Note: the PDK is modified. The flow below ran on ASAP7 with modified .lib files, in which the cells' delays, pin capacitances and power were randomly rescaled. The results are therefore not those of the original ASAP7. The other PDK files (.lef, .gds, wire RC) are unchanged.

$ cat src/rtl/ro_meter_pkg.sv
// rtl/ro_meter_pkg.sv - shared types and defaults for the ring-oscillator readers
package ro_meter_pkg;
  typedef enum logic [1:0] {IDLE, SETTLE, COUNT, DONE} state_e;

  localparam int SYNC_STAGES_DEF = 2;
  localparam int CNT_W_DEF       = 16;
  localparam int WIN_W_DEF       = 16;
endpackage

$ cat src/rtl/ro_freq_meter_if.sv
// rtl/ro_freq_meter_if.sv - control/result bundle of the ring-oscillator frequency meter
interface ro_freq_meter_if
  import ro_meter_pkg::*;
#(
  parameter int CNT_W = CNT_W_DEF,
  parameter int WIN_W = WIN_W_DEF
);
  logic             start;
  logic             abort;
  logic [WIN_W-1:0] win_len;
  logic             busy;
  logic             valid;
  logic [CNT_W-1:0] count;
  logic             ovf;

  modport master (output start, abort, win_len, input busy, valid, count, ovf);
  modport slave  (input start, abort, win_len, output busy, valid, count, ovf);
endinterface

$ cat src/rtl/ro_sync_edge.sv
// rtl/ro_sync_edge.sv - synchroniser plus history flop, one-cycle pulse per rising edge
module ro_sync_edge
  import ro_meter_pkg::*;
#(
  parameter int STAGES = SYNC_STAGES_DEF
) (
  input  logic ck,
  input  logic rst,
  input  logic d_i,
  output logic edge_o
);
  logic [STAGES-1:0] sync_q, sync_d;
  logic              hist_q, hist_d;

  always_comb begin
    sync_d = {sync_q[STAGES-2:0], d_i};
    hist_d = sync_q[STAGES-1];
  end

  always_ff @(posedge ck) begin
    if (rst) begin
      sync_q <= '0;
      hist_q <= 1'b0;
    end else begin
      sync_q <= sync_d;
      hist_q <= hist_d;
    end
  end

  assign edge_o = sync_q[STAGES-1] & ~hist_q;
endmodule

$ cat src/rtl/ro_freq_meter.sv
// rtl/ro_freq_meter.sv - counts synchronised oscillator rising edges over a window of ck cycles
module ro_freq_meter
  import ro_meter_pkg::*;
#(
  parameter int CNT_W       = CNT_W_DEF,
  parameter int WIN_W       = WIN_W_DEF,
  parameter int SYNC_STAGES = SYNC_STAGES_DEF
) (
  input  logic               ck,
  input  logic               rst,
  input  logic               ro_i,
  ro_freq_meter_if.slave     bus
);
  localparam int ST_W = $clog2(SYNC_STAGES + 1) + 1;
  localparam logic [CNT_W-1:0] CNT_MAX = '1;

  state_e           state_q, state_d;
  logic [WIN_W-1:0] win_r_q, win_r_d;
  logic [WIN_W-1:0] win_cnt_q, win_cnt_d;
  logic [CNT_W-1:0] ecnt_q, ecnt_d;
  logic             eovf_q, eovf_d;
  logic [ST_W-1:0]  settle_q, settle_d;
  logic             busy_q, busy_d;
  logic             valid_q, valid_d;
  logic [CNT_W-1:0] count_q, count_d;
  logic             ovf_q, ovf_d;
  logic             ro_edge;

  ro_sync_edge #(.STAGES(SYNC_STAGES)) u_sync (
    .ck     (ck),
    .rst    (rst),
    .d_i    (ro_i),
    .edge_o (ro_edge)
  );

  always_comb begin
    state_d   = state_q;
    win_r_d   = win_r_q;
    win_cnt_d = win_cnt_q;
    ecnt_d    = ecnt_q;
    eovf_d    = eovf_q;
    settle_d  = settle_q;
    busy_d    = busy_q;
    valid_d   = valid_q;
    count_d   = count_q;
    ovf_d     = ovf_q;
    case (state_q)
      IDLE, DONE: begin
        if (bus.abort) begin
          state_d = IDLE;
          valid_d = 1'b0;
        end else if (bus.start) begin
          win_r_d = bus.win_len;
          if (bus.win_len == '0) begin
            state_d = DONE;
            valid_d = 1'b1;
            count_d = '0;
            ovf_d   = 1'b0;
          end else begin
            state_d  = SETTLE;
            busy_d   = 1'b1;
            valid_d  = 1'b0;
            settle_d = '0;
          end
        end
      end
      SETTLE: begin
        if (bus.abort) begin
          state_d = IDLE;
          busy_d  = 1'b0;
        end else begin
          // Edges seen here come from stale synchroniser contents
          ecnt_d    = '0;
          eovf_d    = 1'b0;
          win_cnt_d = win_r_q;
          if (settle_q == ST_W'(SYNC_STAGES)) state_d = COUNT;
          else settle_d = settle_q + ST_W'(1);
        end
      end
      COUNT: begin
        if (bus.abort) begin
          state_d = IDLE;
          busy_d  = 1'b0;
        end else begin
          win_cnt_d = win_cnt_q - WIN_W'(1);
          if (ro_edge) begin
            if (ecnt_q == CNT_MAX) eovf_d = 1'b1;
            else ecnt_d = ecnt_q + CNT_W'(1);
          end
          if (win_cnt_q == WIN_W'(1)) begin
            state_d = DONE;
            busy_d  = 1'b0;
            valid_d = 1'b1;
            count_d = ecnt_d;
            ovf_d   = eovf_d;
          end
        end
      end
      default: state_d = IDLE;
    endcase
  end

  always_ff @(posedge ck) begin
    if (rst) begin
      state_q   <= IDLE;
      win_r_q   <= '0;
      win_cnt_q <= '0;
      ecnt_q    <= '0;
      eovf_q    <= 1'b0;
      settle_q  <= '0;
      busy_q    <= 1'b0;
      valid_q   <= 1'b0;
      count_q   <= '0;
      ovf_q     <= 1'b0;
    end else begin
      state_q   <= state_d;
      win_r_q   <= win_r_d;
      win_cnt_q <= win_cnt_d;
      ecnt_q    <= ecnt_d;
      eovf_q    <= eovf_d;
      settle_q  <= settle_d;
      busy_q    <= busy_d;
      valid_q   <= valid_d;
      count_q   <= count_d;
      ovf_q     <= ovf_d;
    end
  end

  assign bus.busy  = busy_q;
  assign bus.valid = valid_q;
  assign bus.count = count_q;
  assign bus.ovf   = ovf_q;
endmodule

$ cat src/flat_wrapper.sv
// flat-port wrapper written by rule: the top's interface ports become plain ports
module ro_freq_meter_flat import ro_meter_pkg::*;
#(
  parameter int CNT_W       = CNT_W_DEF,
  parameter int WIN_W       = WIN_W_DEF,
  parameter int SYNC_STAGES = SYNC_STAGES_DEF
)
  (ck, rst, ro_i, bus_start, bus_abort, bus_win_len, bus_busy, bus_valid, bus_count, bus_ovf);
  ro_freq_meter_if #(.CNT_W(CNT_W), .WIN_W(WIN_W)) bus_i ();
  input  logic ck;
  input  logic rst;
  input  logic ro_i;
  input wire logic [$bits(bus_i.start)-1:0] bus_start;
  input wire logic [$bits(bus_i.abort)-1:0] bus_abort;
  input wire logic [$bits(bus_i.win_len)-1:0] bus_win_len;
  output wire logic [$bits(bus_i.busy)-1:0] bus_busy;
  output wire logic [$bits(bus_i.valid)-1:0] bus_valid;
  output wire logic [$bits(bus_i.count)-1:0] bus_count;
  output wire logic [$bits(bus_i.ovf)-1:0] bus_ovf;
  assign bus_i.start = bus_start;
  assign bus_i.abort = bus_abort;
  assign bus_i.win_len = bus_win_len;
  assign bus_busy = bus_i.busy;
  assign bus_valid = bus_i.valid;
  assign bus_count = bus_i.count;
  assign bus_ovf = bus_i.ovf;
  ro_freq_meter #(.CNT_W(CNT_W), .WIN_W(WIN_W), .SYNC_STAGES(SYNC_STAGES)) u_core (.ck(ck), .rst(rst), .ro_i(ro_i), .bus(bus_i));
endmodule
$ cat config.mk
export PLATFORM = asap7
export DESIGN_NAME = ro_freq_meter_flat
export DESIGN_NICKNAME = d
export VERILOG_FILES = /design/src/rtl/ro_meter_pkg.sv /design/src/rtl/ro_freq_meter_if.sv /design/src/rtl/ro_sync_edge.sv /design/src/rtl/ro_freq_meter.sv /design/src/flat_wrapper.sv
export SDC_FILE = /design/constraint.sdc
export NUM_CORES = 1
export LEC_CHECK = 0
export ABC_AREA = 1
export BC_NLDM_LIB_FILES = /design/modified/asap7sc7p5t_AO_RVT_FF_nldm_211120.lib /design/modified/asap7sc7p5t_INVBUF_RVT_FF_nldm_220122.lib /design/modified/asap7sc7p5t_OA_RVT_FF_nldm_211120.lib /design/modified/asap7sc7p5t_SIMPLE_RVT_FF_nldm_211120.lib /design/modified/asap7sc7p5t_SEQ_RVT_FF_nldm_220123.lib
export BUFFER_PORTS_ARGS = -buffer_cell BUFx3_ASAP7_75t_R
export CAP_MARGIN = 15
export CORE_MARGIN = 2.5
export CORE_UTILIZATION = 40
export CORNER = BC
export CTS_CLUSTER_SIZE = 40
export DETAILED_ROUTE_END_ITERATION = 10
export GPL_ROUTABILITY_DRIVEN = 0
export PLACE_DENSITY = 0.61
export RECOVER_POWER = 50
export SLEW_MARGIN = 10
export SYNTH_ARGS = -nofsm -noshare
export SYNTH_HDL_FRONTEND = slang
export SYNTH_SLANG_ARGS = --single-unit
$ cat constraint.sdc
# times in ps, capacitances in fF
create_clock -name ck -period 320 [get_ports ck]
set_clock_uncertainty 20 [all_clocks]
set_input_delay 16 -clock ck [delete_from_list [all_inputs] [get_ports ck]]
set_output_delay 16 -clock ck [all_outputs]
set_load 1 [all_outputs]
$ cat asap7_excerpts/config.mk
# Some lines of asap7/config.mk
# A value set with ?= is a default, which the design's own settings replace.
export DONT_USE_CELLS          = *x1p*_ASAP7* *xp*_ASAP7*
export DONT_USE_CELLS          += SDF* ICG*
export IO_PLACER_H             ?= M4
export IO_PLACER_V             ?= M5
export MIN_ROUTING_LAYER       ?= M2
export MIN_CLK_ROUTING_LAYER   ?= M4
export MAX_ROUTING_LAYER       ?= M7
$ cat asap7_excerpts/tech.lef
# Some lines of asap7/lef/asap7_tech_1x_201209.lef
LAYER M1
  TYPE ROUTING ;
  DIRECTION VERTICAL ;
  PITCH 0.036 ;
  WIDTH 0.018 ;
END M1
LAYER M2
  TYPE ROUTING ;
  DIRECTION HORIZONTAL ;
  WIDTH 0.018 ;
  PITCH 0.045 0.036 ;
END M2
LAYER M3
  TYPE ROUTING ;
  DIRECTION VERTICAL ;
  PITCH 0.036 ;
  WIDTH 0.018 ;
END M3
LAYER M4
  TYPE ROUTING ;
  DIRECTION HORIZONTAL ;
  PITCH 0.048 ;
  WIDTH 0.024 ;
END M4
LAYER M5
  TYPE ROUTING ;
  DIRECTION VERTICAL ;
  PITCH 0.048 ;
  WIDTH 0.024 ;
END M5
LAYER M6
  TYPE ROUTING ;
  DIRECTION HORIZONTAL ;
  PITCH 0.064 ;
  WIDTH 0.032 ;
END M6
LAYER M7
  TYPE ROUTING ;
  DIRECTION VERTICAL ;
  PITCH 0.064 ;
  WIDTH 0.032 ;
  TYPE ROUTING ;
  DIRECTION VERTICAL ;
END M7
# Some lines of asap7/lef/asap7sc7p5t_28_R_1x_220121a.lef
SITE asap7sc7p5t
  CLASS CORE ;
  SIZE 0.054 BY 0.270 ;
END asap7sc7p5t
$ cat asap7_excerpts/setRC.tcl
# Some lines of asap7/setRC.tcl
# kohm/um and fF/um, for estimates until the routed wires are extracted.
set_layer_rc -layer M2 -resistance 4.62311E-02 -capacitance 1.84542E-01
set_layer_rc -layer M3 -resistance 3.63251E-02 -capacitance 1.53955E-01
set_layer_rc -layer M4 -resistance 2.03083E-02 -capacitance 1.89434E-01
set_layer_rc -layer M5 -resistance 1.93005E-02 -capacitance 1.71593E-01
set_layer_rc -layer M6 -resistance 1.18619E-02 -capacitance 1.76146E-01
set_layer_rc -layer M7 -resistance 1.25311E-02 -capacitance 1.47030E-01
set_wire_rc -signal -resistance 3.23151E-02 -capacitance 1.73323E-01
set_wire_rc -clock -resistance 5.13971E-02 -capacitance 1.44549E-01
$ cat asap7_excerpts/modified/cells.lib
/* modified .lib: these are not the original PDK's values */
/* An excerpt, not the whole library; the values are the modified ones that the flow read. It holds,
   for a selection of cell families, the type with the most total area after synthesis. It also
   covers part of the worst setup path after synthesis. Delay tables are given for some arcs of that
   path, cut to the rows and columns near its slews and loads. Of an arc's conditions, only those
   that set its delay on the path are kept. Further tables are examples, with their first few index
   points only. Units and nominal conditions, the same in each file, are given once. Everything else
   is left out. */
/* /design/modified/asap7sc7p5t_AO_RVT_FF_nldm_211120.lib (modified) */
library (asap7sc7p5t_AO_RVT_FF_nldm_211120) {
  delay_model : table_lookup;
  capacitive_load_unit (1,ff);
  leakage_power_unit : "1pW";
  time_unit : "1ps";
  voltage_unit : "1V";
  nom_voltage : 0.77;
  lu_table_template (delay_template_7x7_x1) {
    variable_1 : input_net_transition;
    variable_2 : total_output_net_capacitance;
  }
  power_lut_template (power_template_7x7_x1) {
    variable_1 : input_transition_time;
    variable_2 : total_output_net_capacitance;
  }
  cell (AOI21x1_ASAP7_75t_R) {
    area : 0.11664;
    leakage_power () {
      value : 113.918;
    }
    pin (Y) {
      direction : output;
      function : "(!A1 * !B) + (!A2 * !B)";
      timing () {
        related_pin : "A1";
        timing_sense : negative_unate;
        timing_type : combinational;
        cell_rise (delay_template_7x7_x1) {
          index_1 ("5, 10, 20");
          index_2 ("0.36, 0.72");
          values ( \
            "6.62464, 7.77485", \
            "7.66827, 8.94696", \
            "9.09613, 10.5685" \
          );
        }
      }
      internal_power () {
        related_pin : "B";
        when : "(!A1 * !A2)";
        rise_power (power_template_7x7_x1) {
          index_1 ("5, 10");
          index_2 ("0.36, 0.72");
          values ( \
            "0.233856, 0.237299", \
            "0.22992, 0.231831" \
          );
        }
      }
    }
    pin (A1) {
      direction : input;
      capacitance : 1.09102;
      rise_capacitance : 1.07649;
      fall_capacitance : 1.09102;
    }
    pin (A2) {
      direction : input;
      capacitance : 0.958998;
      rise_capacitance : 0.958179;
      fall_capacitance : 0.958998;
    }
    pin (B) {
      direction : input;
      capacitance : 1.09263;
      rise_capacitance : 1.09263;
      fall_capacitance : 1.09043;
    }
  }
}
/* /design/modified/asap7sc7p5t_INVBUF_RVT_FF_nldm_220122.lib (modified) */
library (asap7sc7p5t_INVBUF_RVT_FF_nldm_211120) {
  lu_table_template (delay_template_7x7_x1) {
    variable_1 : input_net_transition;
    variable_2 : total_output_net_capacitance;
  }
  cell (BUFx2_ASAP7_75t_R) {
    area : 0.0729;
    leakage_power () {
      value : 140.036;
    }
    pin (Y) {
      direction : output;
      function : "A";
    }
    pin (A) {
      direction : input;
      capacitance : 0.530879;
      rise_capacitance : 0.530879;
      fall_capacitance : 0.53057;
    }
  }
  cell (BUFx6f_ASAP7_75t_R) {
    area : 0.1458;
    pin (Y) {
      direction : output;
      function : "A";
      timing () {
        related_pin : "A";
        timing_sense : positive_unate;
        timing_type : combinational;
        cell_rise (delay_template_7x7_x1) {
          index_1 ("20, 40");
          index_2 ("5.76, 11.52");
          values ( \
            "26.8602, 31.481", \
            "32.4235, 37.1602" \
          );
        }
      }
    }
    pin (A) {
      direction : input;
      capacitance : 1.22651;
      rise_capacitance : 1.22651;
      fall_capacitance : 1.22325;
    }
  }
  cell (INVx1_ASAP7_75t_R) {
    area : 0.04374;
    leakage_power () {
      value : 47.2935;
    }
    pin (Y) {
      direction : output;
      function : "!A";
    }
    pin (A) {
      direction : input;
      capacitance : 0.676879;
      rise_capacitance : 0.676841;
      fall_capacitance : 0.676879;
    }
  }
  cell (INVx2_ASAP7_75t_R) {
    area : 0.05832;
    pin (Y) {
      direction : output;
      function : "!A";
      timing () {
        related_pin : "A";
        timing_sense : negative_unate;
        timing_type : combinational;
        cell_rise (delay_template_7x7_x1) {
          index_1 ("10, 20, 40, 80");
          index_2 ("1.44, 2.88");
          values ( \
            "7.03074, 9.55278", \
            "9.25002, 12.6144", \
            "12.2954, 16.7452", \
            "16.5116, 22.5839" \
          );
        }
      }
    }
    pin (A) {
      direction : input;
      capacitance : 1.30725;
      rise_capacitance : 1.3063;
      fall_capacitance : 1.30725;
    }
  }
}
/* /design/modified/asap7sc7p5t_OA_RVT_FF_nldm_211120.lib (modified) */
library (asap7sc7p5t_OA_RVT_FF_nldm_211120) {
  lu_table_template (delay_template_7x7_x1) {
    variable_1 : input_net_transition;
    variable_2 : total_output_net_capacitance;
  }
  cell (OA211x2_ASAP7_75t_R) {
    area : 0.11664;
    leakage_power () {
      value : 93.3895;
    }
    pin (Y) {
      direction : output;
      function : "(A1 * B * C) + (A2 * B * C)";
      timing () {
        related_pin : "B";
        timing_sense : positive_unate;
        timing_type : combinational;
        when : "(A1 * A2 * C)";
        cell_fall (delay_template_7x7_x1) {
          index_1 ("5, 10");
          index_2 ("1.44, 2.88, 5.76");
          values ( \
            "44.7491, 49.7871, 57.7901", \
            "47.5204, 52.5527, 60.574" \
          );
        }
      }
    }
    pin (A1) {
      direction : input;
      capacitance : 0.405875;
      rise_capacitance : 0.402479;
      fall_capacitance : 0.405875;
    }
    pin (A2) {
      direction : input;
      capacitance : 0.427814;
      rise_capacitance : 0.42755;
      fall_capacitance : 0.427814;
    }
    pin (B) {
      direction : input;
      capacitance : 0.327763;
      rise_capacitance : 0.327763;
      fall_capacitance : 0.322718;
    }
    pin (C) {
      direction : input;
      capacitance : 0.335446;
      rise_capacitance : 0.335446;
      fall_capacitance : 0.329356;
    }
  }
}
/* /design/modified/asap7sc7p5t_SIMPLE_RVT_FF_nldm_211120.lib (modified) */
library (asap7sc7p5t_SIMPLE_RVT_FF_nldm_250407) {
  lu_table_template (delay_template_7x7) {
    variable_1 : input_net_transition;
    variable_2 : total_output_net_capacitance;
  }
  power_lut_template (power_template_7x7) {
    variable_1 : input_transition_time;
    variable_2 : total_output_net_capacitance;
  }
  cell (AND2x2_ASAP7_75t_R) {
    area : 0.08748;
    cell_leakage_power : 116.979;
    leakage_power () {
      value : 116.979;
    }
    pin (Y) {
      direction : output;
      function : "(A * B)";
      timing () {
        related_pin : "A";
        timing_sense : positive_unate;
        timing_type : combinational;
        cell_rise (delay_template_7x7) {
          index_1 ("5, 10, 20");
          index_2 ("1.44, 2.88, 5.76");
          values ( \
            "17.7384, 20.7757, 26.0151", \
            "18.9223, 21.9568, 27.1893", \
            "21.0354, 24.0859, 29.3339" \
          );
        }
      }
    }
    pin (A) {
      direction : input;
      capacitance : 0.599459;
      rise_capacitance : 0.599459;
      fall_capacitance : 0.58749;
    }
    pin (B) {
      direction : input;
      capacitance : 0.611632;
      rise_capacitance : 0.610707;
      fall_capacitance : 0.611632;
    }
  }
  cell (NAND2x1_ASAP7_75t_R) {
    area : 0.08748;
    cell_leakage_power : 67.181;
    leakage_power () {
      value : 67.181;
    }
    pin (Y) {
      direction : output;
      function : "(!A) + (!B)";
      internal_power () {
        related_pin : "B";
        rise_power (power_template_7x7) {
          index_1 ("5, 10");
          index_2 ("0.72, 1.44");
          values ( \
            "0.261582, 0.285994", \
            "0.238578, 0.259758" \
          );
        }
      }
    }
    pin (A) {
      direction : input;
      capacitance : 0.809235;
      rise_capacitance : 0.809235;
      fall_capacitance : 0.783983;
    }
    pin (B) {
      direction : input;
      capacitance : 0.810412;
      rise_capacitance : 0.809205;
      fall_capacitance : 0.810412;
    }
  }
  cell (NAND2x2_ASAP7_75t_R) {
    area : 0.1458;
    pin (Y) {
      direction : output;
      function : "(!A) + (!B)";
      timing () {
        related_pin : "B";
        timing_sense : negative_unate;
        timing_type : combinational;
        cell_rise (delay_template_7x7) {
          index_1 ("10, 20, 40");
          index_2 ("1.44, 2.88, 5.76, 11.52");
          values ( \
            "9.42833, 11.9499, 16.7213, 25.987", \
            "12.1027, 15.4281, 20.7274, 30.0237", \
            "16.0301, 20.3526, 27.3085, 38.2044" \
          );
        }
      }
    }
    pin (A) {
      direction : input;
      capacitance : 1.57432;
      rise_capacitance : 1.57432;
      fall_capacitance : 1.52714;
    }
    pin (B) {
      direction : input;
      capacitance : 1.66632;
      rise_capacitance : 1.66346;
      fall_capacitance : 1.66632;
    }
  }
  cell (NOR2x1_ASAP7_75t_R) {
    area : 0.08748;
    cell_leakage_power : 50.9189;
    leakage_power () {
      value : 50.9189;
    }
    pin (Y) {
      direction : output;
      function : "(!A * !B)";
      timing () {
        related_pin : "A";
        timing_sense : negative_unate;
        timing_type : combinational;
        cell_rise (delay_template_7x7) {
          index_1 ("5, 10, 20");
          index_2 ("0.72, 1.44");
          values ( \
            "8.9924, 11.496", \
            "10.6076, 13.1912", \
            "12.6886, 15.7689" \
          );
        }
      }
    }
    pin (A) {
      direction : input;
      capacitance : 1.18749;
      rise_capacitance : 1.1475;
      fall_capacitance : 1.18749;
    }
    pin (B) {
      direction : input;
      capacitance : 1.20357;
      rise_capacitance : 1.20357;
      fall_capacitance : 1.20143;
    }
  }
  cell (OR2x2_ASAP7_75t_R) {
    area : 0.08748;
    cell_leakage_power : 102.527;
    leakage_power () {
      value : 102.527;
    }
    pin (Y) {
      direction : output;
      function : "(A) + (B)";
      timing () {
        related_pin : "A";
        timing_sense : positive_unate;
        timing_type : combinational;
        cell_rise (delay_template_7x7) {
          index_1 ("5, 10");
          index_2 ("1.44, 2.88");
          values ( \
            "14.9979, 17.4709", \
            "16.6366, 19.1033" \
          );
        }
      }
    }
    pin (A) {
      direction : input;
      capacitance : 0.522448;
      rise_capacitance : 0.510975;
      fall_capacitance : 0.522448;
    }
    pin (B) {
      direction : input;
      capacitance : 0.520558;
      rise_capacitance : 0.520558;
      fall_capacitance : 0.520039;
    }
  }
  cell (XOR2x2_ASAP7_75t_R) {
    area : 0.16038;
    cell_leakage_power : 176.646;
    leakage_power () {
      value : 176.646;
    }
    pin (Y) {
      direction : output;
      function : "(A * !B) + (!A * B)";
      timing () {
        related_pin : "A";
        timing_sense : non_unate;
        timing_type : combinational;
        cell_rise (delay_template_7x7) {
          index_1 ("5, 10, 20");
          index_2 ("1.44, 2.88, 5.76");
          values ( \
            "28.6345, 31.8392, 37.2945", \
            "30.4534, 33.6632, 39.1175", \
            "33.6167, 36.8292, 42.2869" \
          );
        }
      }
    }
    pin (A) {
      direction : input;
      capacitance : 1.12528;
      rise_capacitance : 1.03815;
      fall_capacitance : 1.12528;
    }
    pin (B) {
      direction : input;
      capacitance : 1.22237;
      rise_capacitance : 1.22237;
      fall_capacitance : 1.21498;
    }
  }
}
/* /design/modified/asap7sc7p5t_SEQ_RVT_FF_nldm_220123.lib (modified) */
library (asap7sc7p5t_SEQ_RVT_FF_nldm_220123) {
  lu_table_template (delay_template_7x7) {
    variable_1 : input_net_transition;
    variable_2 : total_output_net_capacitance;
  }
  power_lut_template (passive_power_template_7x1) {
    variable_1 : input_transition_time;
  }
  cell (DFFHQNx1_ASAP7_75t_R) {
    area : 0.2916;
    leakage_power () {
      value : 280.298;
    }
    pin (QN) {
      direction : output;
      function : "IQN";
      timing () {
        related_pin : "CLK";
        timing_sense : non_unate;
        timing_type : rising_edge;
        cell_fall (delay_template_7x7) {
          index_1 ("5, 10");
          index_2 ("1.44, 2.88, 5.76");
          values ( \
            "45.0941, 52.3725, 63.5361", \
            "47.0195, 54.2997, 65.462" \
          );
        }
      }
    }
    pin (CLK) {
      direction : input;
      capacitance : 0.391508;
      rise_capacitance : 0.388087;
      fall_capacitance : 0.391508;
      internal_power () {
        when : "(!D * !QN)";
        fall_power (passive_power_template_7x1) {
          index_1 ("5, 10, 20");
          values ( \
            "0.883225, 0.876096, 0.86975" \
          );
        }
      }
    }
    pin (D) {
      direction : input;
      capacitance : 0.466012;
      rise_capacitance : 0.466012;
      fall_capacitance : 0.464442;
    }
    ff (IQN,IQNN) {
      clocked_on : "CLK";
      next_state : "!D";
    }
  }
}
# results with the modified .lib
# Word level (Yosys, flattened, before mapping)
# Index checks and enable logic that the tools add are counted.
[op_classes]
reduce_logical = 13
add_sub_neg = 3
n_bitwise = 3
eq_ne = 18
mux = 52
[ops]
columns = ["operator", "n"]
rows = [
  ["16-bit 2-to-1 mux", 11],
  ["16-bit case mux with 2 select lines", 3],
  ["1-bit 2-to-1 mux", 20],
  ["16-bit by 1-bit adder with 16-bit output (second input constant)", 1],
  ["16-bit by 1-bit == test with 1-bit output (second input constant)", 1],
  ["16-bit == test (second input constant)", 1],
  ["16-bit logical NOT", 1],
  ["16-bit by 1-bit subtractor with 16-bit output (second input constant)", 1],
  ["3-bit 2-to-1 mux", 5],
  ["2-bit 2-to-1 mux", 7],
  ["2-bit inequality test (second input constant)", 7],
  ["6-bit AND reduction", 2],
  ["3-bit AND reduction", 3],
  ["3-bit by 2-bit inequality test with 1-bit output (second input constant)", 2],
  ["1-bit case mux with 2 select lines", 3],
  ["2-bit case mux with 3 select lines", 1],
  ["3-bit case mux with 2 select lines", 1],
  ["2-bit nonzero test", 3],
  ["5-bit AND reduction", 1],
  ["2-bit == test (second input constant)", 2],
  ["2-bit by 1-bit inequality test with 1-bit output (second input constant)", 2],
  ["4-bit AND reduction", 1],
  ["3-bit by 1-bit adder with 3-bit output (second input constant)", 1],
  ["3-bit by 2-bit == test with 1-bit output (second input constant)", 1],
  ["other kinds (7)", 8],
]
[totals]
reg_bits = 76
output_inout_bits = 19
wordCells = 101
in_bits = 21

# Logic depth before layout (Yosys ltp)
[logic_depth]
word_depth = 6
mapped_depth = 11
mapped_depth_nobuf = 11

# By module
# Synthesis repeated with hierarchy kept, for this count alone.
[unflattened]
hier_cells = 581
area_unflattened_um2 = 69.678
[by_module_without_submodules]
columns = ["mod", "seq_area_each_um2", "cells_each", "instances", "area_per_inst_um2"]
rows = [
  ["ro_freq_meter", 21.287, 572, 1, 68.366],
  ["ro_sync_edge", 0.875, 9, 1, 1.312],
]

# Least setup slack after synthesis
# Ideal clock, no wire load.
[synth_path]
kind = "reg-to-reg"
startpoint = "register u_core.state_q[0]"
endpoint = "register u_core.win_r_q[10]"
path_slack_ps = 51.2
setup_time_ps = 10.2
period_less_slack_ps = 268.8
arrival_ps = 238.6
path_buffers = 2
stages_incl_launch_ff = 10
required_time_ps = 289.8
cell_sequence = "DFFHQNx1 > INVx2 > NAND2x2 > NAND2x2 > INVx4 > NAND2x2 > BUFx6f > NAND2x1 > OA211x2 > BUFx3"
[synth_via]
elab_chain_len = 3
elab_cells_between_ends = 4
cone_classes = "1 x eq/ne; 3 x reduce/logical"
[synth_lines]
columns = ["element", "line", "text"]
rows = [
  ["start: declaration", "ro_freq_meter.sv:17", "state_e state_q, state_d;"],
  ["start signal: assignment", "ro_freq_meter.sv:116", "state_q <= state_d;"],
  ["2-bit == test or 2-bit logical NOT (tied branches)", "ro_freq_meter.sv:47", "case (state_q)"],
  ["2-bit OR reduction *", "ro_freq_meter.sv:47", ""],
  ["3-bit AND reduction (no line) *", "n/a", ""],
  ["end signal: assignment", "ro_freq_meter.sv:117", "win_r_q <= win_r_d;"],
  ["end: declaration", "ro_freq_meter.sv:18", "logic [WIN_W-1:0] win_r_q, win_r_d;"],
]
# Mark *: on every way between the ends. The rest lies on a longest branch, timed or not.
# A chain may end at the register's enable or synchronous reset.

# Final worst setup path
[layout_path]
startpoint = "register u_core.state_q[1]"
endpoint = "register u_core.win_cnt_q[6]"
[layout_via]
elab_chain_len = 3
elab_cells_between_ends = 7
cone_classes = "4 x eq/ne; 1 x mux; 2 x reduce/logical"
[layout_lines]
columns = ["element", "line", "text"]
rows = [
  ["2-bit == test or 2-bit by 1-bit == test with 1-bit output (tied branches)", "ro_freq_meter.sv:47", ""],
  ["2-bit inequality test (no line) or 2-bit nonzero test (tied branches)", "n/a", ""],
  ["3-bit AND reduction (no line)", "n/a", ""],
  ["end signal: assignment", "ro_freq_meter.sv:118", "win_cnt_q <= win_cnt_d;"],
  ["end: declaration", "ro_freq_meter.sv:19", "logic [WIN_W-1:0] win_cnt_q, win_cnt_d;"],
]
# Parallel ways exist; a longest one is shown, timed or not.

# Use of the excerpt's cells after synthesis
[synth_cells_by_type]
columns = ["lib_cell", "n", "area_um2"]
rows = [
  ["DFFHQNx1", 76, 22.162],
  ["AOI21x1", 72, 8.398],
  ["NAND2x1", 92, 8.048],
  ["NOR2x1", 46, 4.024],
  ["INVx1", 69, 3.018],
  ["OA211x2", 17, 1.983],
  ["BUFx2", 23, 1.677],
  ["NAND2x2", 7, 1.021],
  ["AND2x2", 10, 0.875],
  ["OR2x2", 8, 0.700],
  ["XOR2x2", 3, 0.481],
  ["BUFx6f", 2, 0.292],
  ["INVx2", 2, 0.117],
  ["other types (16)", 134, 14.172],
  ["total", 561, 66.966],
]

# Worst setup path after synthesis, arc by arc
# Ideal clock, no wire load.
[synth_path_start]
kind = "reg-to-reg"
launch_clock_arrival_ps = 0.0
[synth_arcs]
columns = ["lib_cell", "arc", "edge_in_out", "input_slew_ps", "fanout", "load_cap_fF", "arc_delay_ps"]
rows = [
  ["DFFHQNx1", "CLK -> QN", "rise -> fall", 0.0, 4, 3.91, 54.5],
  ["INVx2", "A -> Y", "fall -> rise", 37.3, 1, 1.66, 12.5],
  ["NAND2x2", "B -> Y", "rise -> fall", 15.0, 5, 4.95, 13.8],
  ["NAND2x2", "B -> Y", "fall -> rise", 21.4, 9, 7.73, 24.4],
  ["INVx4", "A -> Y", "rise -> fall", 35.8, 5, 4.87, 12.3],
  ["NAND2x2", "B -> Y", "fall -> rise", 15.4, 5, 4.60, 16.8],
  ["BUFx6f", "A -> Y", "rise -> rise", 23.7, 10, 8.09, 29.8],
  ["NAND2x1", "B -> Y", "rise -> fall", 18.8, 1, 0.32, 7.2],
  ["OA211x2", "B -> Y", "fall -> fall", 8.9, 1, 0.64, 44.1],
  ["BUFx3", "A -> Y", "fall -> fall", 16.1, 1, 0.46, 23.1],
]
[synth_path_end]
arrival_ps = 238.6
required_time_ps = 289.8
path_slack_ps = 51.2

# results with the modified .lib
==> impl_results.md <==
* WP depth at 8
* Yosys cell types at 29
* CTS Buffer Depth at 2
* Worst-path maximum fanout at 23
* # hold bufs at CTS at just over 60
* # DRC at 0
* Setup ws final at 16.3 ps
* Synth Flop Type: DFFHQNx1
* Worst Setup End Kind: flip-flop
* MaxCap Viol Count at 0
* All-Layer GR Usage at about 5.0%
* Most numerous cell in the Yosys netlist: NAND2x1
* Die footprint at 322 sq um
* Place WS at approximately 26 ps
* Critical Path Start: u_core.state_q[1]
* Worst R2R Start: u_core.state_q[1]
* Routed Antenna Nets at 0
* Antenna Cells at 0
* Clock root cell: BUFx4
* Total grt overflow at 0
* Final Cycle Share at between 90% and 100%
* Clock sink total at 76
* Starting DRT DRC Count at 80
* Starting density of the core at between 40% and 50%
* Area share of the leading cell type in the synthesized netlist at 33.1%
* R2R cell count at 8
* Status: completed
* Htree depth at 3
* CTS tree: done
* Commonest cells in the netlist: NAND2x1 (92), DFFHQNx1 (76), AOI21x1 (72)
* # IOs at 40
* Worst-Margin Slew at 172 ps
* Syn Inst Count at ~560
* Critical Path End: u_core.win_cnt_q[6]
* Fraction of layout cells with a size suffix above 1 at 28.8%
* Setup Fix Bufs, Post-CTS at 0
* HP Class: primary input to flip-flop
* CTS resizes at 0
* Ys Warns at 1
* Hold Vio Cnt, Final at 0
* Peak VDD IR at between 0.003 and 0.004 V
* Site Rows at 47
* Register area share after synthesis at between 30% and 40%
* Top post-synthesis cells by area: DFFHQNx1 (33%), AOI21x1 (13%), NAND2x1 (12%)
* Cell family with most CP delay: buffers and inverters
* Crit Path Class: flip-flop to flip-flop
* Worst skew pair latency at approximately 77 ps
* Fmax at roughly 3300 MHz
* Detailed Routing Iterations Pass 1 at 2
* # nets final at between 600 and 700
* Mean Syn Cell Area at ~0.12 sq um
* Die Wd at between 15 and 20 um
* DRT Wirelength at 1.30 mm
* Largest net degree at the start of global routing at 35
* Startpoint Class: flip-flop
* Max Slew Vio Count at 0
* HPWL Detailed at ~950 um
* Core area at 163 sq um
* Leakage at 0.0650 uW
* Minimum clock period at 304 ps
* Post-Syn Area at around 67 sq um
* Yosys top cell by area: DFFHQNx1
* Async set-or-reset flop fraction in the synthesized netlist at 0%
* First-pass GRT wire length at roughly 2.1 mm
* Unrepaired setup endpoints after global routing: false
* Vias per inst at about 6.4
* Routed vias at 4774
* Drt wl/cell at approximately 1.8 um
* Critical Path AT at roughly 350 ps
* Vias in the first global route at ~4400
* Synthesized flop and latch total at 76
* Synthesized net count at between 500 and 600
* Reg2reg setup slack at 16 ps
* CP cell instances: INVx2, NAND2x2, NAND2x2, NAND2x1, BUFx2, AO21x1, AO21x1, AOI21x1
* Worst path bufs/invs at 2
* Syn-to-layout area delta at 14.6%
* Die Y-Extent at 17.9 um
* CP required at approximately 360 ps
* Input/output buffers at 39
* WHS Path Cells at 6
* Final number of setup-violating endpoints at 0
* Final TNS setup at 0 ps
* RR Endpoint: u_core.win_cnt_q[6]
* Rel. slew slack at a little under half
* Num CTS Buffers at 9
* Clock transition at path regs at approximately 25 ps
* Pwr dens at approximately 12000 nW/um^2
* Critical-path top delay cell: BUFx2
* Delay of the slowest critical-path stage at around 63 ps
-- power breakdown --
group          internal (uW)  switching [uW]
logic                   90.2            92.1
registers                466            16.0
clock network            150             105
total                    707             213
-- how the worst min path moves through the flow --
stage,slack (ps),start,to
2_1_floorplan,-2,ro_i,u_core.u_sync.sync_q[0]
3_3_place_gp,16,ro_i,u_core.u_sync.sync_q[0]
3_5_place_dp,16,ro_i,u_core.u_sync.sync_q[0]
4_1_cts,9,rst,u_core.bus.busy
5_1_grt,10,ro_i,u_core.u_sync.sync_q[0]
6_report,13,ro_i,u_core.u_sync.sync_q[0]
-- registers in the layout, summed over array words and instances, names as in the netlist --
register,count
u_core.bus.count,16
u_core.ecnt_q,16
u_core.win_cnt_q,16
u_core.win_r_q,16
u_core.settle_q,3
u_core.state_q,2
u_core.u_sync.sync_q,2
u_core.bus.busy,1
u_core.bus.ovf,1
u_core.bus.valid,1
u_core.eovf_q,1
u_core.u_sync.hist_q,1
-- final cells by class --
cell class	instances	area (sq um)
Inverter	72	3.22
Tap cell	94	2.74
Sequential cell	76	22.2
Clock inverter	3	0.190
Fill cell	865	86.4
Multi-Input combinational cell	371	38.1
Clock buffer	12	1.41
Timing Repair Buffer	115	8.86
-- logic make-up (layout without fill, tap and decap cells) --
logic type / Yosys count / in the layout / share of synthesized area (%)
AND/OR/NAND/NOR: 191 / 191 / 27.7
AO/OA/AOI/OAI: 176 / 176 / 28.3
buffers and inverters: 114 / 202 / 9.97
flip-flops: 76 / 76 / 33.1
XOR/XNOR: 4 / 4 / 0.958
-- worst reg2reg max path, stage delays in order, from the launching register on --
cell,delay (ps)
DFFHQNx1,62
INVx2,15
NAND2x2,15
NAND2x2,28
NAND2x1,18
BUFx2,63
AO21x1,39
AO21x1,19
AOI21x1,9
-- through the flow --
| stage | utilization [%] | instance area [sq um] | std cells | total power (uW) | hold slack, ps |
|---|---|---|---|---|---|
| 3_5_place_dp | 43.6 | 71.1 | 666 | 663 | 16.0 |
| 4_1_cts | 47.3 | 77.2 | 743 | 929 | 8.66 |
| 2_1_floorplan | - | 67.0 | 561 | 638 | -2.02 |
| 3_3_place_gp | 43.6 | 71.1 | 666 | 662 | 15.9 |
| 5_1_grt | 47.0 | 76.7 | 743 | 945 | 10.1 |
| 6_report | 47.0 | 76.7 | 743 | 920 | 13.5 |
-- placed cells by master, fill, tap and decap left out --
cell and n:
AOI21x1 72, OR2x2 8, AOI221x1 2, INVx3 1, AND4x1 1, INVx2 4, AOI211x1 1, OR4x1 6
BUFx6f 2, XNOR2x2 1, OR5x1 1, OA21x2 5, NOR2x1 46, AO21x1 68, BUFx3 28, NAND3x2 1
NAND3x1 15, AND3x1 3, XOR2x2 3, NAND2x1 92, DFFHQNx1 76, OAI21x1 9, OA211x2 17, NAND2x2 7
AO31x2 2, OR3x1 1, INVx1 69, BUFx2 86, AND2x2 10, BUFx8 2, INVx4 1, BUFx4 9
-- metal layers --
layer | wire length, um | up-vias | global-route usage, % | part of all wire, %
M1 | - | 1975 | - | -
M2 | 526 | 2593 | 10.7 | 40
M3 | 653 | 177 | 10.0 | 50
M4 | 97 | 29 | 2.24 | 7.4
M5 | 26 | 0 | 1.07 | 2.0
M6 | 0 | 0 | 0 | 0
M7 | 0 | - | 0 | 0
(Power assumes the default switching activity.)
